## src/rtl/kf_seq_pkg.sv

```systemverilog
// Shared constants for the Kalman-filter bank sequencer: state codes, opcodes,
// router select codes and instruction field positions.
package kf_seq_pkg;

    localparam logic [2:0] ST_IDLE    = 3'd0;
    localparam logic [2:0] ST_FETCH   = 3'd1;
    localparam logic [2:0] ST_DECODE  = 3'd2;
    localparam logic [2:0] ST_ISSUE   = 3'd3;
    localparam logic [2:0] ST_WAIT_AU = 3'd4;
    localparam logic [2:0] ST_WB      = 3'd5;
    localparam logic [2:0] ST_DONE    = 3'd6;

    localparam logic [2:0] OP_END  = 3'd0;
    localparam logic [2:0] OP_AUOP = 3'd1;
    localparam logic [2:0] OP_CLR  = 3'd2;
    localparam logic [2:0] OP_SET  = 3'd3;

    localparam logic [1:0] SD_DIN  = 2'd0;
    localparam logic [1:0] SD_RES  = 2'd1;
    localparam logic [1:0] SD_ZERO = 2'd2;
    localparam logic [1:0] SD_ONES = 2'd3;

    localparam logic [1:0] SW_EXT   = 2'd0;
    localparam logic [1:0] SW_GATED = 2'd1;
    localparam logic [1:0] SW_OFF   = 2'd2;
    localparam logic [1:0] SW_ON    = 2'd3;

    localparam int OPC_LSB  = 18;
    localparam int FUNC_LSB = 15;
    localparam int DEST_LSB = 10;
    localparam int SRCA_LSB = 5;
    localparam int SRCB_LSB = 0;

endpackage

```

## src/rtl/kf_seq_decode.sv

```systemverilog
// Combinational split of a program word into fields plus opcode class flags.
module kf_seq_decode
    import kf_seq_pkg::*;
#(
    parameter int IW    = 21,
    parameter int ADDRW = 5
) (
    input  logic [IW-1:0]    instr,
    output logic [2:0]       func,
    output logic [ADDRW-1:0] dest,
    output logic [ADDRW-1:0] srca,
    output logic [ADDRW-1:0] srcb,
    output logic             op_end,
    output logic             op_au,
    output logic             op_wr,
    output logic             wr_ones
);
    logic [2:0] opc;

    assign opc     = instr[OPC_LSB +: 3];
    assign func    = instr[FUNC_LSB +: 3];
    assign dest    = instr[DEST_LSB +: ADDRW];
    assign srca    = instr[SRCA_LSB +: ADDRW];
    assign srcb    = instr[SRCB_LSB +: ADDRW];
    assign op_end  = (opc == OP_END);
    assign op_au   = (opc == OP_AUOP);
    // Codes 4-7 fall through every flag and execute as NOP.
    assign op_wr   = (opc == OP_CLR) || (opc == OP_SET);
    assign wr_ones = (opc == OP_SET);
endmodule

```

## src/rtl/kf_bank_sequencer.sv

```systemverilog
// Program sequencer for the Data Bank router and AU: fetch/decode/issue/writeback
// with registered (Moore) router controls and READY ownership.
module kf_bank_sequencer
    import kf_seq_pkg::*;
#(
    parameter int ADDRW = 5,
    parameter int PCW   = 6,
    parameter int IW    = 21,
    parameter int TMO   = 255
) (
    input  logic             clk,
    input  logic             rst_n,
    input  logic             start,
    input  logic             abort,
    output logic [PCW-1:0]   instr_addr,
    input  logic [IW-1:0]    instr_data,
    output logic             au_start,
    output logic [2:0]       au_func,
    input  logic             au_done,
    output logic [ADDRW-1:0] ctl_a,
    output logic [ADDRW-1:0] ctl_b,
    output logic [1:0]       sel_data,
    output logic             sel_dira,
    output logic             sel_dirb,
    output logic [1:0]       sel_write,
    output logic             ready,
    output logic             done,
    output logic             err
);
    localparam int CW = (TMO < 2) ? 1 : $clog2(TMO + 1);

    logic [2:0]       state;
    logic [PCW-1:0]   pc;
    logic [CW-1:0]    cnt;
    logic [ADDRW-1:0] dest_q;

    logic [2:0]       d_func;
    logic [ADDRW-1:0] d_dest, d_srca, d_srcb;
    logic             d_end, d_au, d_wr, d_ones;

    assign instr_addr = pc;

    kf_seq_decode #(.IW(IW), .ADDRW(ADDRW)) u_dec (
        .instr   (instr_data),
        .func    (d_func),
        .dest    (d_dest),
        .srca    (d_srca),
        .srcb    (d_srcb),
        .op_end  (d_end),
        .op_au   (d_au),
        .op_wr   (d_wr),
        .wr_ones (d_ones)
    );

    always_ff @(posedge clk or negedge rst_n) begin
        if (!rst_n) begin
            state     <= ST_IDLE;
            pc        <= '0;
            cnt       <= '0;
            dest_q    <= '0;
            ready     <= 1'b1;
            sel_dira  <= 1'b1;
            sel_dirb  <= 1'b1;
            sel_data  <= SD_DIN;
            sel_write <= SW_OFF;
            ctl_a     <= '0;
            ctl_b     <= '0;
            au_start  <= 1'b0;
            au_func   <= '0;
            done      <= 1'b0;
            err       <= 1'b0;
        end else if (abort) begin
            // Parks in IDLE with the write path off for one cycle; err survives.
            state     <= ST_IDLE;
            pc        <= '0;
            ready     <= 1'b1;
            sel_dira  <= 1'b1;
            sel_dirb  <= 1'b1;
            sel_data  <= SD_DIN;
            sel_write <= SW_OFF;
            au_start  <= 1'b0;
            done      <= 1'b0;
        end else begin
            au_start <= 1'b0;
            done     <= 1'b0;
            case (state)
                ST_IDLE: begin
                    ready     <= 1'b1;
                    sel_dira  <= 1'b1;
                    sel_dirb  <= 1'b1;
                    sel_data  <= SD_DIN;
                    sel_write <= SW_GATED;
                    if (start) begin
                        pc        <= '0;
                        err       <= 1'b0;
                        ready     <= 1'b0;
                        sel_write <= SW_OFF;
                        state     <= ST_FETCH;
                    end
                end
                ST_FETCH: state <= ST_DECODE;
                ST_DECODE: begin
                    dest_q <= d_dest;
                    if (d_end) begin
                        done  <= 1'b1;
                        state <= ST_DONE;
                    end else if (d_au) begin
                        ctl_a    <= d_srca;
                        ctl_b    <= d_srcb;
                        sel_dira <= 1'b0;
                        sel_dirb <= 1'b0;
                        au_func  <= d_func;
                        au_start <= 1'b1;
                        state    <= ST_ISSUE;
                    end else if (d_wr) begin
                        ctl_a     <= d_dest;
                        sel_dira  <= 1'b0;
                        sel_data  <= d_ones ? SD_ONES : SD_ZERO;
                        sel_write <= SW_ON;
                        state     <= ST_WB;
                    end else if (pc == '1) begin
                        // NOP in the last slot also runs off the end of the program.
                        err   <= 1'b1;
                        done  <= 1'b1;
                        state <= ST_DONE;
                    end else begin
                        pc    <= pc + PCW'(1);
                        state <= ST_FETCH;
                    end
                end
                ST_ISSUE: begin
                    cnt   <= '0;
                    state <= ST_WAIT_AU;
                end
                ST_WAIT_AU: begin
                    if (au_done) begin
                        ctl_a     <= dest_q;
                        sel_dira  <= 1'b0;
                        sel_data  <= SD_RES;
                        sel_write <= SW_ON;
                        state     <= ST_WB;
                    end else if (cnt == CW'(TMO - 1)) begin
                        err   <= 1'b1;
                        done  <= 1'b1;
                        state <= ST_DONE;
                    end else begin
                        cnt <= cnt + CW'(1);
                    end
                end
                ST_WB: begin
                    sel_write <= SW_OFF;
                    pc        <= pc + PCW'(1);
                    if (pc == '1) begin
                        err   <= 1'b1;
                        done  <= 1'b1;
                        state <= ST_DONE;
                    end else begin
                        state <= ST_FETCH;
                    end
                end
                ST_DONE: begin
                    ready     <= 1'b1;
                    sel_dira  <= 1'b1;
                    sel_dirb  <= 1'b1;
                    sel_data  <= SD_DIN;
                    sel_write <= SW_GATED;
                    state     <= ST_IDLE;
                end
                default: state <= ST_IDLE;
            endcase
        end
    end
endmodule

```

## config.mk

```make
export PLATFORM = asap7
export DESIGN_NAME = kf_bank_sequencer
export DESIGN_NICKNAME = d
export VERILOG_FILES = /design/src/rtl/kf_seq_pkg.sv /design/src/rtl/kf_seq_decode.sv /design/src/rtl/kf_bank_sequencer.sv
export SDC_FILE = /design/constraint.sdc
export NUM_CORES = 1
export LEC_CHECK = 0
export BUFFER_PORTS_ARGS = -buffer_cell BUFx2_ASAP7_75t_R
export CAP_MARGIN = 40
export CORE_MARGIN = 1.2
export CORE_UTILIZATION = 60
export CORNER = BC
export CTS_CLUSTER_DIAMETER = 50
export DETAILED_ROUTE_END_ITERATION = 12
export PLACE_DENSITY_LB_ADDON = 0.12
export SYNTH_ARGS = -nofsm -noshare
export SYNTH_HDL_FRONTEND = slang
export SYNTH_HIERARCHICAL = 1
export SYNTH_MINIMUM_KEEP_SIZE = 0
export SYNTH_SLANG_ARGS = --single-unit
```

## constraint.sdc

```tcl
# times in ps, capacitances in fF
create_clock -name clk -period 440 [get_ports clk]
set_input_delay 66 -clock clk [delete_from_list [all_inputs] [get_ports clk]]
set_output_delay 66 -clock clk [all_outputs]
set_load 3 [all_outputs]
```

# --- Word-level counts from Yosys, hierarchy flattened ---
# Cells that the tools add are included.
word_totals:
  register_bits: 45
  latch_bits: 0
  ram_bits: 0
  romBits: 0
  input_bits: 26
  output_inout_bits: 29
  n_memories: 0
op_classes:
  n_addsub: 2
  mul: 0
  n_div: 0
  n_lt_le_gt_ge: 0
  n_eq_ne: 30
  n_shift: 0
  muxes: 71
  bitwise_logic: 2
  reduce_logical: 23
op_table:
  columns: ["cell", "count"]
  rows:
  - ["6-bit 2-to-1 mux", 6]
  - ["1-bit 2-to-1 mux", 29]
  - ["3-bit != test (second input constant)", 9]
  - ["3-bit 2-to-1 mux", 8]
  - ["2-bit 2-to-1 mux", 11]
  - ["5-bit 2-to-1 mux", 4]
  - ["3-bit one-hot mux with 6 select lines", 1]
  - ["6-bit one-hot mux with 3 select lines", 1]
  - ["8-bit 2-to-1 mux", 2]
  - ["2-bit != test (second input constant)", 8]
  - ["8-bit one-hot mux with 2 select lines", 1]
  - ["5-bit AND reduction", 3]
  - ["3-bit by 2-bit equality test with 1-bit output (second input constant)", 4]
  - ["4-bit AND reduction", 3]
  - ["4-bit nonzero test", 3]
  - ["2-bit one-hot mux with 5 select lines", 1]
  - ["5-bit one-hot mux with 2 select lines", 1]
  - ["3-bit equality test (second input constant)", 3]
  - ["8-bit by 1-bit adder with 8-bit output (second input constant)", 1]
  - ["8-bit equality test (second input constant)", 1]
  - ["4-bit != test (second input constant)", 2]
  - ["8-bit AND reduction", 1]
  - ["6-bit by 1-bit adder with 6-bit output (second input constant)", 1]
  - ["3-bit by 1-bit equality test with 1-bit output (second input constant)", 2]
  - ["15 further kinds", 22]

# --- Logic depth before layout (Yosys ltp) ---
# Gate-level depths: netlist of the first run.
depth:
  ltp_word: 7
  ltp_mapped: 8
  ltp_nobuf: 7

# --- Modules after synthesis ---
# The synthesis of the first run kept the hierarchy.
by_module_without_submodules:
  columns: ["mod", "instances", "cells_each", "area_each_um2"]
  rows:
  - ["kf_bank_sequencer", 1, 303, 40.678]
  - ["kf_seq_decode", 1, 25, 1.852]

# --- Worst setup path before layout of the first run ---
# Ideal clock, no wire load.
synth_timing:
  path_kind: "reg2reg"
  start: "reg cnt[3]"
  end: "reg cnt[2]"
  setup_ps: 14.9
  arrival_ps: 203.8
  required_time_ps: 425.1
  path_slack_ps: 221.3
  path_stages_with_launch: 7
  path_buffers: 1
  synth_period_minus_slack_ps: 218.7
  cell_sequence: "DFFASRHQNx1 OR5x1 OR4x2 AO32x1 BUFx6f NAND2x1 AND3x1"
synth_via:
  elab_chain_len: 3
synth_lines:
  columns: ["element", "line_no", "rtl"]
  rows:
  - ["from (decl)", "kf_bank_sequencer.sv:34", "logic [CW-1:0] cnt;"]
  - ["from (signal assigned)", "kf_bank_sequencer.sv:147", "cnt <= cnt + CW'(1);"]
  - ["8-bit equality test", "kf_bank_sequencer.sv:142", "end else if (cnt == CW'(TMO - 1)) begin"]
  - ["2-bit != test (no line)", null, null]
  - ["4-bit AND reduction (no line)", null, null]
# No other way between the ends.
# A chain may end at the register's enable or synchronous reset.

# --- Final worst setup path of the first run ---
layout_timing:
  start: "reg state[0]"
  end: "reg ctl_a[3]"
layout_via:
  elab_chain_len: 3
  word_cells_on_any_way: 8
  cone_classes: "eq/ne (5); mux (1); reduce/logical (2)"
layout_lines:
  columns: ["element", "line_no", "rtl"]
  rows:
  - ["from (decl)", "kf_bank_sequencer.sv:32", "logic [2:0] state;"]
  - ["from (signal assigned)", "kf_bank_sequencer.sv:57", "state <= ST_IDLE;"]
  - ["from (signal assigned)", "kf_bank_sequencer.sv:74", "state <= ST_IDLE;"]
  - ["from (signal assigned)", "kf_bank_sequencer.sv:98", "state <= ST_FETCH;"]
  - ["3-bit by 2-bit equality test with 1-bit output / 3-bit equality test (equally long branches)", "kf_bank_sequencer.sv:86", "case (state)"]
  - ["3-bit != test (no line) (tied with other cells)", null, null]
  - ["5-bit AND reduction (no line)", null, null]
  - ["to (signal assigned)", "kf_bank_sequencer.sv:108", "ctl_a <= d_srca;"]
  - ["to (signal assigned)", "kf_bank_sequencer.sv:116", "ctl_a <= d_dest;"]
  - ["to (signal assigned)", "kf_bank_sequencer.sv:137", "ctl_a <= dest_q;"]
  - ["to (decl)", "kf_bank_sequencer.sv:20", "output logic [ADDRW-1:0] ctl_a,"]
# Several ways; a longest one is shown, not always the timed one.

==> results.py, run 1 <==
metrics = {
    "detailed_routing": {
        "m3_length_um": 387,
        "num_vias": 3154,
        "drt-initial-drc-count": 135,
        "firstDrtPassIters": 5,
        "routedWlPerCell_um": 1.739,
        "finalWirelength_um": 805,
        "wl_m2_um": 282,
        "viasPerCell": 6.812,
        "drc": 0,
        "route.m4.wl_um": 103,
        "ant_nets": 0,
    },
    "setup_path": {
        "slowest_delay_ps": 72,
        "path_cells": "INVx1 > OR4x1 > AO221x1 > NAND2x1 > OA21x2",
        "path_max_fanout": 13,
        "worst_setup_path_start_kind": "register",
        "path_delay_family": "flip-flops",
        "rrSetupSlack_ps": 168,
        "r2r_cells": 5,
        "critPathKind": "reg -> reg",
        "required_ps": 468,
        "path_buf_inv": 1,
        "worstPathArrival_ps": 300,
        "reg2reg_from": "state[0]$_DFFE_PN0P_",
        "rr_endpoint": "ctl_a[3]$_DFFE_PN0P_",
        "cp-end-kind": "register",
        "critPathSlowestCell": "DFFASRHQNx1",
    },
    "global_route": {
        "m4_usage": 0.02693,
        "grt_most_used_layer": "M2",
        "grt_pass1_wl_mm": 1.337,
        "overflow": 0,
        "track_usage": 0.08856,
        "m3_usage": 0.1740,
        "grt_pass1_vias": 2942,
        "m2_usage": 0.2043,
        "grt_start_max_net_pins": 46,
    },
    "power": {
        "peakVddDrop_uv": 2521,
        "clockPowerShare": 0.185,
        "power_frac_comb": 0.392,
        "power_frac_seq": 0.424,
        "p_int_w": 0.0002700,
        "p_switching_w": 0.0001644,
        "p_per_area_nw_per_um2": 8960,
        "p_sw_frac": 0.3785,
        "leakagePower_nw": 23.59,
    },
    "clock_tree": {
        "numCtsBuffers": 5,
        "clockBufferDepth": 2,
        "h-tree-depth": 2,
        "cts-root-buf": "BUFx2",
        "cts_setup_buffers": 0,
        "clkTransAtPathRegs_ps": 30,
        "cts_sinks": 45,
        "tritoncts": "built",
        "cts_hold_buf": 0,
        "post_cts_resized": 0,
        "clock_latency_ps": 42,
    },
    "place": {
        "pre_cts_slack_ps": 175.9,
        "hpwlAfterDp_um": 620,
        "io_buffers": 54,
        "place.gp.congestion": 0.5647,
    },
    "final_layout": {
        "nets": 428,
        "area_delta_synth_final_pct": 14.02,
        "n_fill_cell": 393,
        "final_util": 0.7153,
        "drive_above_1_share": 0.3598,
        "multiInputGateArea_um2": 20.63,
        "num_antenna_cells": 0,
        "seq_area_um2": 17.06,
    },
    "synthesis": {
        "ys_top_cells_by_count": "INVx1, DFFASRHQNx1, AND2x2",
        "yosys_warnings": 33,
        "synth.distinct_cells": 36,
        "synth.area.top_cells": "DFFASRHQNx1, AND2x2, INVx1",
        "synth.most_common_cell": "INVx1",
        "synth_top_flop_cell": "DFFASRHQNx1",
        "synth_top_area_frac": 0.4011,
        "yosysTopAreaCell": "DFFASRHQNx1",
        "postSynthAreaPerCell_um2": 0.1297,
        "ys_ff_latch": 45,
        "async_reset_ff_frac": 1.000,
        "netlist_instances": 328,
        "synth_seq_area_share": 0.4011,
        "synthesis.area_um2": 42.53,
    },
    "min_path": {
        "holdCritStartpoint": "instr_data[2]",
        "hold_class": "in -> reg",
        "hold_end": "ctl_b[2]$_DFFE_PN0P_",
        "min_path_cells": 2,
    },
    "timing": {
        "maxSlewViolCount": 0,
        "post-route-period-util": 0.6184,
        "finalHoldViolations": 0,
        "fin_ws_ps": 167.9,
        "slew_headroom": 0.5294,
        "whs_ps": 34.09,
        "tightest_slew_ps": 150.6,
        "clock.fmax_mhz": 3675,
        "finalClockSkew_ps": 5.158,
        "period_needed_ps": 272.1,
        "rsz0062_at_grt": "false",
        "setup_tns_ps": 0,
        "setup_viol": 0,
    },
    "die": {
        "coreArea_um2": 67.80,
        "dieArea_um2": 117.1,
        "start_util": 0.6273,
        "dieWidth_um": 10.82,
        "ioPinCount": 55,
        "fp-row-count": 30,
        "die_y_um": 10.82,
    },
    "status": {
        "outcome": "completed",
    },
    "run": {
        "max-cap-violations": 0,
    },
}
[worst reg2reg max path: cells and delay by family (launching register included)]
kind,cells,stage delay (ps)
and+or+nand+nor,2,75
DFF,1,72
AOI/OAI and AO/OA,2,72
buffers and inverters,1,41
[cells by family (layout without fill, tap and decap cells)]
kind of cell	after synthesis	in the layout	share of synthesized area
and+or+nand+nor	103	103	0.2232
AOI/OAI and AO/OA	93	93	0.2619
buffers and inverters	86	117	0.1128
DFF	45	45	0.4011
other	1	45	0.001028
[power by group through the flow]
stage / registers, W / logic [W] / clock network, W
after floorplan: 0.000183 / 0.000141 / 0
after global placement: 0.000187 / 0.000169 / 0
after detailed placement: 0.000188 / 0.000170 / 0
after CTS: 0.000184 / 0.000171 / 0.0000813
after global routing: 0.000186 / 0.000179 / 0.0000853
final: 0.000184 / 0.000170 / 0.0000803
[cell type report]
class / instances / area share
well taps: 60 / 0.03608
flip-flops and latches: 45 / 0.3518
multi-input cells: 196 / 0.4254
tie cells: 45 / 0.04059
clock buffers: 6 / 0.01112
clock inverters: 2 / 0.003307
inverters: 55 / 0.05051
repair buffers: 54 / 0.08118
[registers in the layout, indices dropped and copies added (netlist names), 2 cells and up]
register and flops:
ctl_a 5, cnt 8, sel_data 2, dest_q 5, au_func 3, ctl_b 5, instr_addr 6, sel_write 2
state 3
[layer usage]
metal	share of wire	up-vias
M7	0	-
M6	0	0
M5	0.040	0
M4	0.13	32
M3	0.48	238
M2	0.35	1682
M1	-	1202
[metrics by stage]
step                      instances  cell area (um2)  total power [W]
after floorplan                 372            44.45        0.0003232
after global placement          455            47.79        0.0003567
after detailed placement        455            47.79        0.0003582
after CTS                       463            48.49        0.0004362
after global routing            463            48.49        0.0004508
final                           463            48.49        0.0004345
[how the worst max path moves through the flow]
stage | endpoint | depth (start not counted) | startpoint | slack (ps)
floorplan | cnt[2]$_DFFE_PN0P_ | 6 | cnt[3]$_DFFE_PN0P_ | 221
global placement | ctl_a[3]$_DFFE_PN0P_ | 5 | state[0]$_DFFE_PN0P_ | 181
detailed placement | ctl_a[3]$_DFFE_PN0P_ | 5 | state[0]$_DFFE_PN0P_ | 176
CTS | ctl_a[3]$_DFFE_PN0P_ | 5 | state[0]$_DFFE_PN0P_ | 170
global route | ctl_a[4]$_DFFE_PN0P_ | 5 | state[0]$_DFFE_PN0P_ | 158
finish | ctl_a[3]$_DFFE_PN0P_ | 5 | state[0]$_DFFE_PN0P_ | 168
[placed cells by master, fill, tap and decap left out]
cell / synthesis / layout
AND5x1: 3 / 3
AO221x1: 11 / 11
AO21x2: 1 / 1
AOI211x1: 5 / 5
OR3x2: 1 / 1
NOR3x1: 1 / 1
AO31x2: 4 / 4
AND4x1: 1 / 1
OAI21x1: 3 / 3
NOR2x1: 5 / 5
AOI21x1: 7 / 7
OR2x2: 7 / 7
OR5x1: 3 / 3
OR4x1: 3 / 3
OR4x2: 2 / 2
AO32x1: 1 / 1
NAND3x1: 1 / 1
AOI22x1: 1 / 1
DFFASRHQNx1: 45 / 45
OAI22x1: 4 / 4
AND3x1: 13 / 13
BUFx2: 29 / 59
OA21x2: 21 / 21
BUFx8: 0 / 1
INVx2: 3 / 3
OA211x2: 8 / 8
OA33x2: 1 / 1
OR3x1: 11 / 11
AND2x2: 31 / 31
NAND2x1: 19 / 19
TIEHIx1: 1 / 45
INVx3: 0 / 1
AO21x1: 24 / 24
AND3x2: 2 / 2
OA22x2: 2 / 2
INVx1: 52 / 52
INVx4: 0 / 1
Power figures use the tool's default switching activity.
==> run 2, diff against run 1 <==
--- a/config.mk
+++ b/config.mk
@@ -8,7 +8,7 @@
 export BUFFER_PORTS_ARGS = -buffer_cell BUFx2_ASAP7_75t_R
 export CAP_MARGIN = 40
 export CORE_MARGIN = 1.2
-export CORE_UTILIZATION = 60
+export CORE_UTILIZATION = 52
 export CORNER = BC
 export CTS_CLUSTER_DIAMETER = 50
 export DETAILED_ROUTE_END_ITERATION = 12
==> constraint.sdc (replaced) <==
# times in ps, capacitances in fF
create_clock -name clk -period 230 [get_ports clk]
set_input_delay 34.5 -clock clk [delete_from_list [all_inputs] [get_ports clk]]
set_output_delay 34.5 -clock clk [all_outputs]
set_load 3 [all_outputs]
==> results.py, run 2 (synthesis gave the netlist of run 1 again) <==
metrics = {
    "power": {
        "leakagePower_nw": 26.07,
        "p_per_area_nw_per_um2": 16590,
        "power_frac_comb": 0.419,
        "peakVddDrop_uv": 4230,
        "p_sw_frac": 0.3893,
        "p_int_w": 0.0005146,
        "clockPowerShare": 0.174,
        "power_frac_seq": 0.407,
        "power.total_w": 0.0008426,
        "p_switching_w": 0.0003280,
    },
    "final_layout": {
        "n_fill_cell": 453,
        "regMostFlops": "cnt",
        "final_util": 0.6557,
        "final_cell_mix": "BUFx2, INVx1, DFFASRHQNx1, TIEHIx1, AND2x2",
        "area_delta_synth_final_pct": 19.40,
        "final_common_cell": "BUFx2",
        "largest_register_ffs": 8,
        "num_antenna_cells": 0,
        "nets": 455,
        "drive_above_1_share": 0.4000,
        "postLayoutCellArea_um2": 50.78,
    },
    "timing": {
        "setup_tns_ps": 0,
        "finalHoldViolations": 0,
        "clock.fmax_mhz": 4471,
        "whs_ps": 3.617,
        "finalClockSkew_ps": 4.672,
        "maxSlewViolCount": 0,
        "period_needed_ps": 223.7,
        "rsz0062_at_grt": "false",
        "tightest_slew_ps": 84.99,
        "slew_headroom": 0.7344,
        "setup_viol": 0,
        "post-route-period-util": 0.9725,
    },
    "setup_path": {
        "reg2reg_from": "cnt[4]$_DFFE_PN0P_",
        "slowest_delay_ps": 54,
        "path_buf_inv": 0,
        "rr_endpoint": "cnt[2]$_DFFE_PN0P_",
        "critPathKind": "reg -> reg",
        "required_ps": 263,
        "worstPathArrival_ps": 256,
        "cp-end-kind": "register",
        "rrSetupSlack_ps": 6,
        "path_delay_family": "simple AND/OR/NAND/NOR gates",
        "worst_setup_path_start_kind": "register",
        "setup.worst_path.start": "cnt[4]$_DFFE_PN0P_",
        "r2r_cells": 5,
        "critPathSlowestCell": "DFFASRHQNx1",
        "path_cells": "OR5x1 > OR4x2 > AO32x1 > NAND2x1 > AND3x1",
        "path_max_fanout": 8,
    },
    "detailed_routing": {
        "route.m4.wl_um": 96,
        "wl_m2_um": 321,
        "routedWlPerCell_um": 1.761,
        "drt-initial-drc-count": 74,
        "viasPerCell": 6.670,
        "ant_nets": 0,
        "drc": 0,
        "firstDrtPassIters": 4,
        "m3_length_um": 414,
        "num_vias": 3295,
        "finalWirelength_um": 870,
    },
    "place": {
        "place.gp.congestion": 0.5498,
        "hpwlAfterDp_um": 673.9,
        "io_buffers": 54,
        "place_area_um2": 49.57,
    },
    "clock_tree": {
        "cts_sinks": 45,
        "h-tree-depth": 2,
        "tritoncts": "built",
        "cts-root-buf": "BUFx2",
        "numCtsBuffers": 5,
        "clock_latency_ps": 43,
        "clockBufferDepth": 2,
        "clkTransAtPathRegs_ps": 33,
    },
    "min_path": {
        "min_path_cells": 2,
        "hold_end": "dest_q[3]$_DFFE_PN0P_",
        "hold_class": "in -> reg",
        "holdCritStartpoint": "instr_data[13]",
    },
    "die": {
        "coreArea_um2": 77.45,
        "dieWidth_um": 11.44,
        "fp-row-count": 32,
        "ioPinCount": 55,
        "die_y_um": 11.44,
        "dieArea_um2": 130.9,
        "start_util": 0.5491,
    },
    "global_route": {
        "overflow": 0,
        "grt_pass1_wl_mm": 1.419,
        "track_usage": 0.08047,
        "grt_start_max_net_pins": 25,
        "grt_pass1_vias": 3072,
    },
    "status": {
        "outcome": "completed",
    },
    "run": {
        "max-cap-violations": 0,
    },
}
-- run 2: layout make-up --
class                           count  area (um2)  area share
Multi-Input combinational cell    196       20.63      0.4063
Clock inverter                      3      0.2624    0.005168
Sequential cell                    45       17.06      0.3359
Inverter                           55       2.449     0.04823
Timing Repair Buffer               81       6.182      0.1217
Tie cell                           45       1.968     0.03876
Clock buffer                        5      0.3645    0.007178
Tap cell                           64       1.866     0.03675
-- run 2: worst max-delay path by stage --
stage                              end  slack [ps]  depth (start not counted)
finish              cnt[2]$_DFFE_PN0P_           6                          5
global route        cnt[2]$_DFFE_PN0P_         0.7                          5
floorplan           cnt[2]$_DFFE_PN0P_          11                          6
detailed placement  cnt[2]$_DFFE_PN0P_          12                          5
global placement    cnt[2]$_DFFE_PN0P_          14                          5
CTS                 cnt[2]$_DFFE_PN0P_           8                          5
-- run 2: routing by layer --
layer | part of all wire | global-route usage | vias to the layer above
M1 | - | - | 1256
M2 | 0.37 | 0.1793 | 1772
M3 | 0.48 | 0.1613 | 230
M4 | 0.11 | 0.02451 | 37
M5 | 0.044 | 0.02779 | 0
M6 | 0 | 0 | 0
M7 | 0 | 0 | -
-- run 2: timing repair --
| item | CTS | global route |
|---|---|---|
| hold endpoints to repair | 4 | 7 |
| setup buffers | 0 | 0 |
| hold buffers | 1 | 7 |
| gates resized for setup | 0 | 0 |
-- run 2: power groups by stage --
stage	Clock (W)	Sequential, W	Combinational, W
6_report	0.000147	0.000343	0.000353
5_1_grt	0.000156	0.000346	0.000371
3_3_place_gp	0	0.000351	0.000347
3_5_place_dp	0	0.000351	0.000350
2_1_floorplan	0	0.000349	0.000269
4_1_cts	0.000148	0.000343	0.000352
-- run 2: per-stage QoR --
stage	std cells	setup WS, ps
floorplan	372	11.32
global placement	478	14.34
detailed placement	478	11.95
CTS	487	8.334
global route	494	0.6972
finish	494	6.314
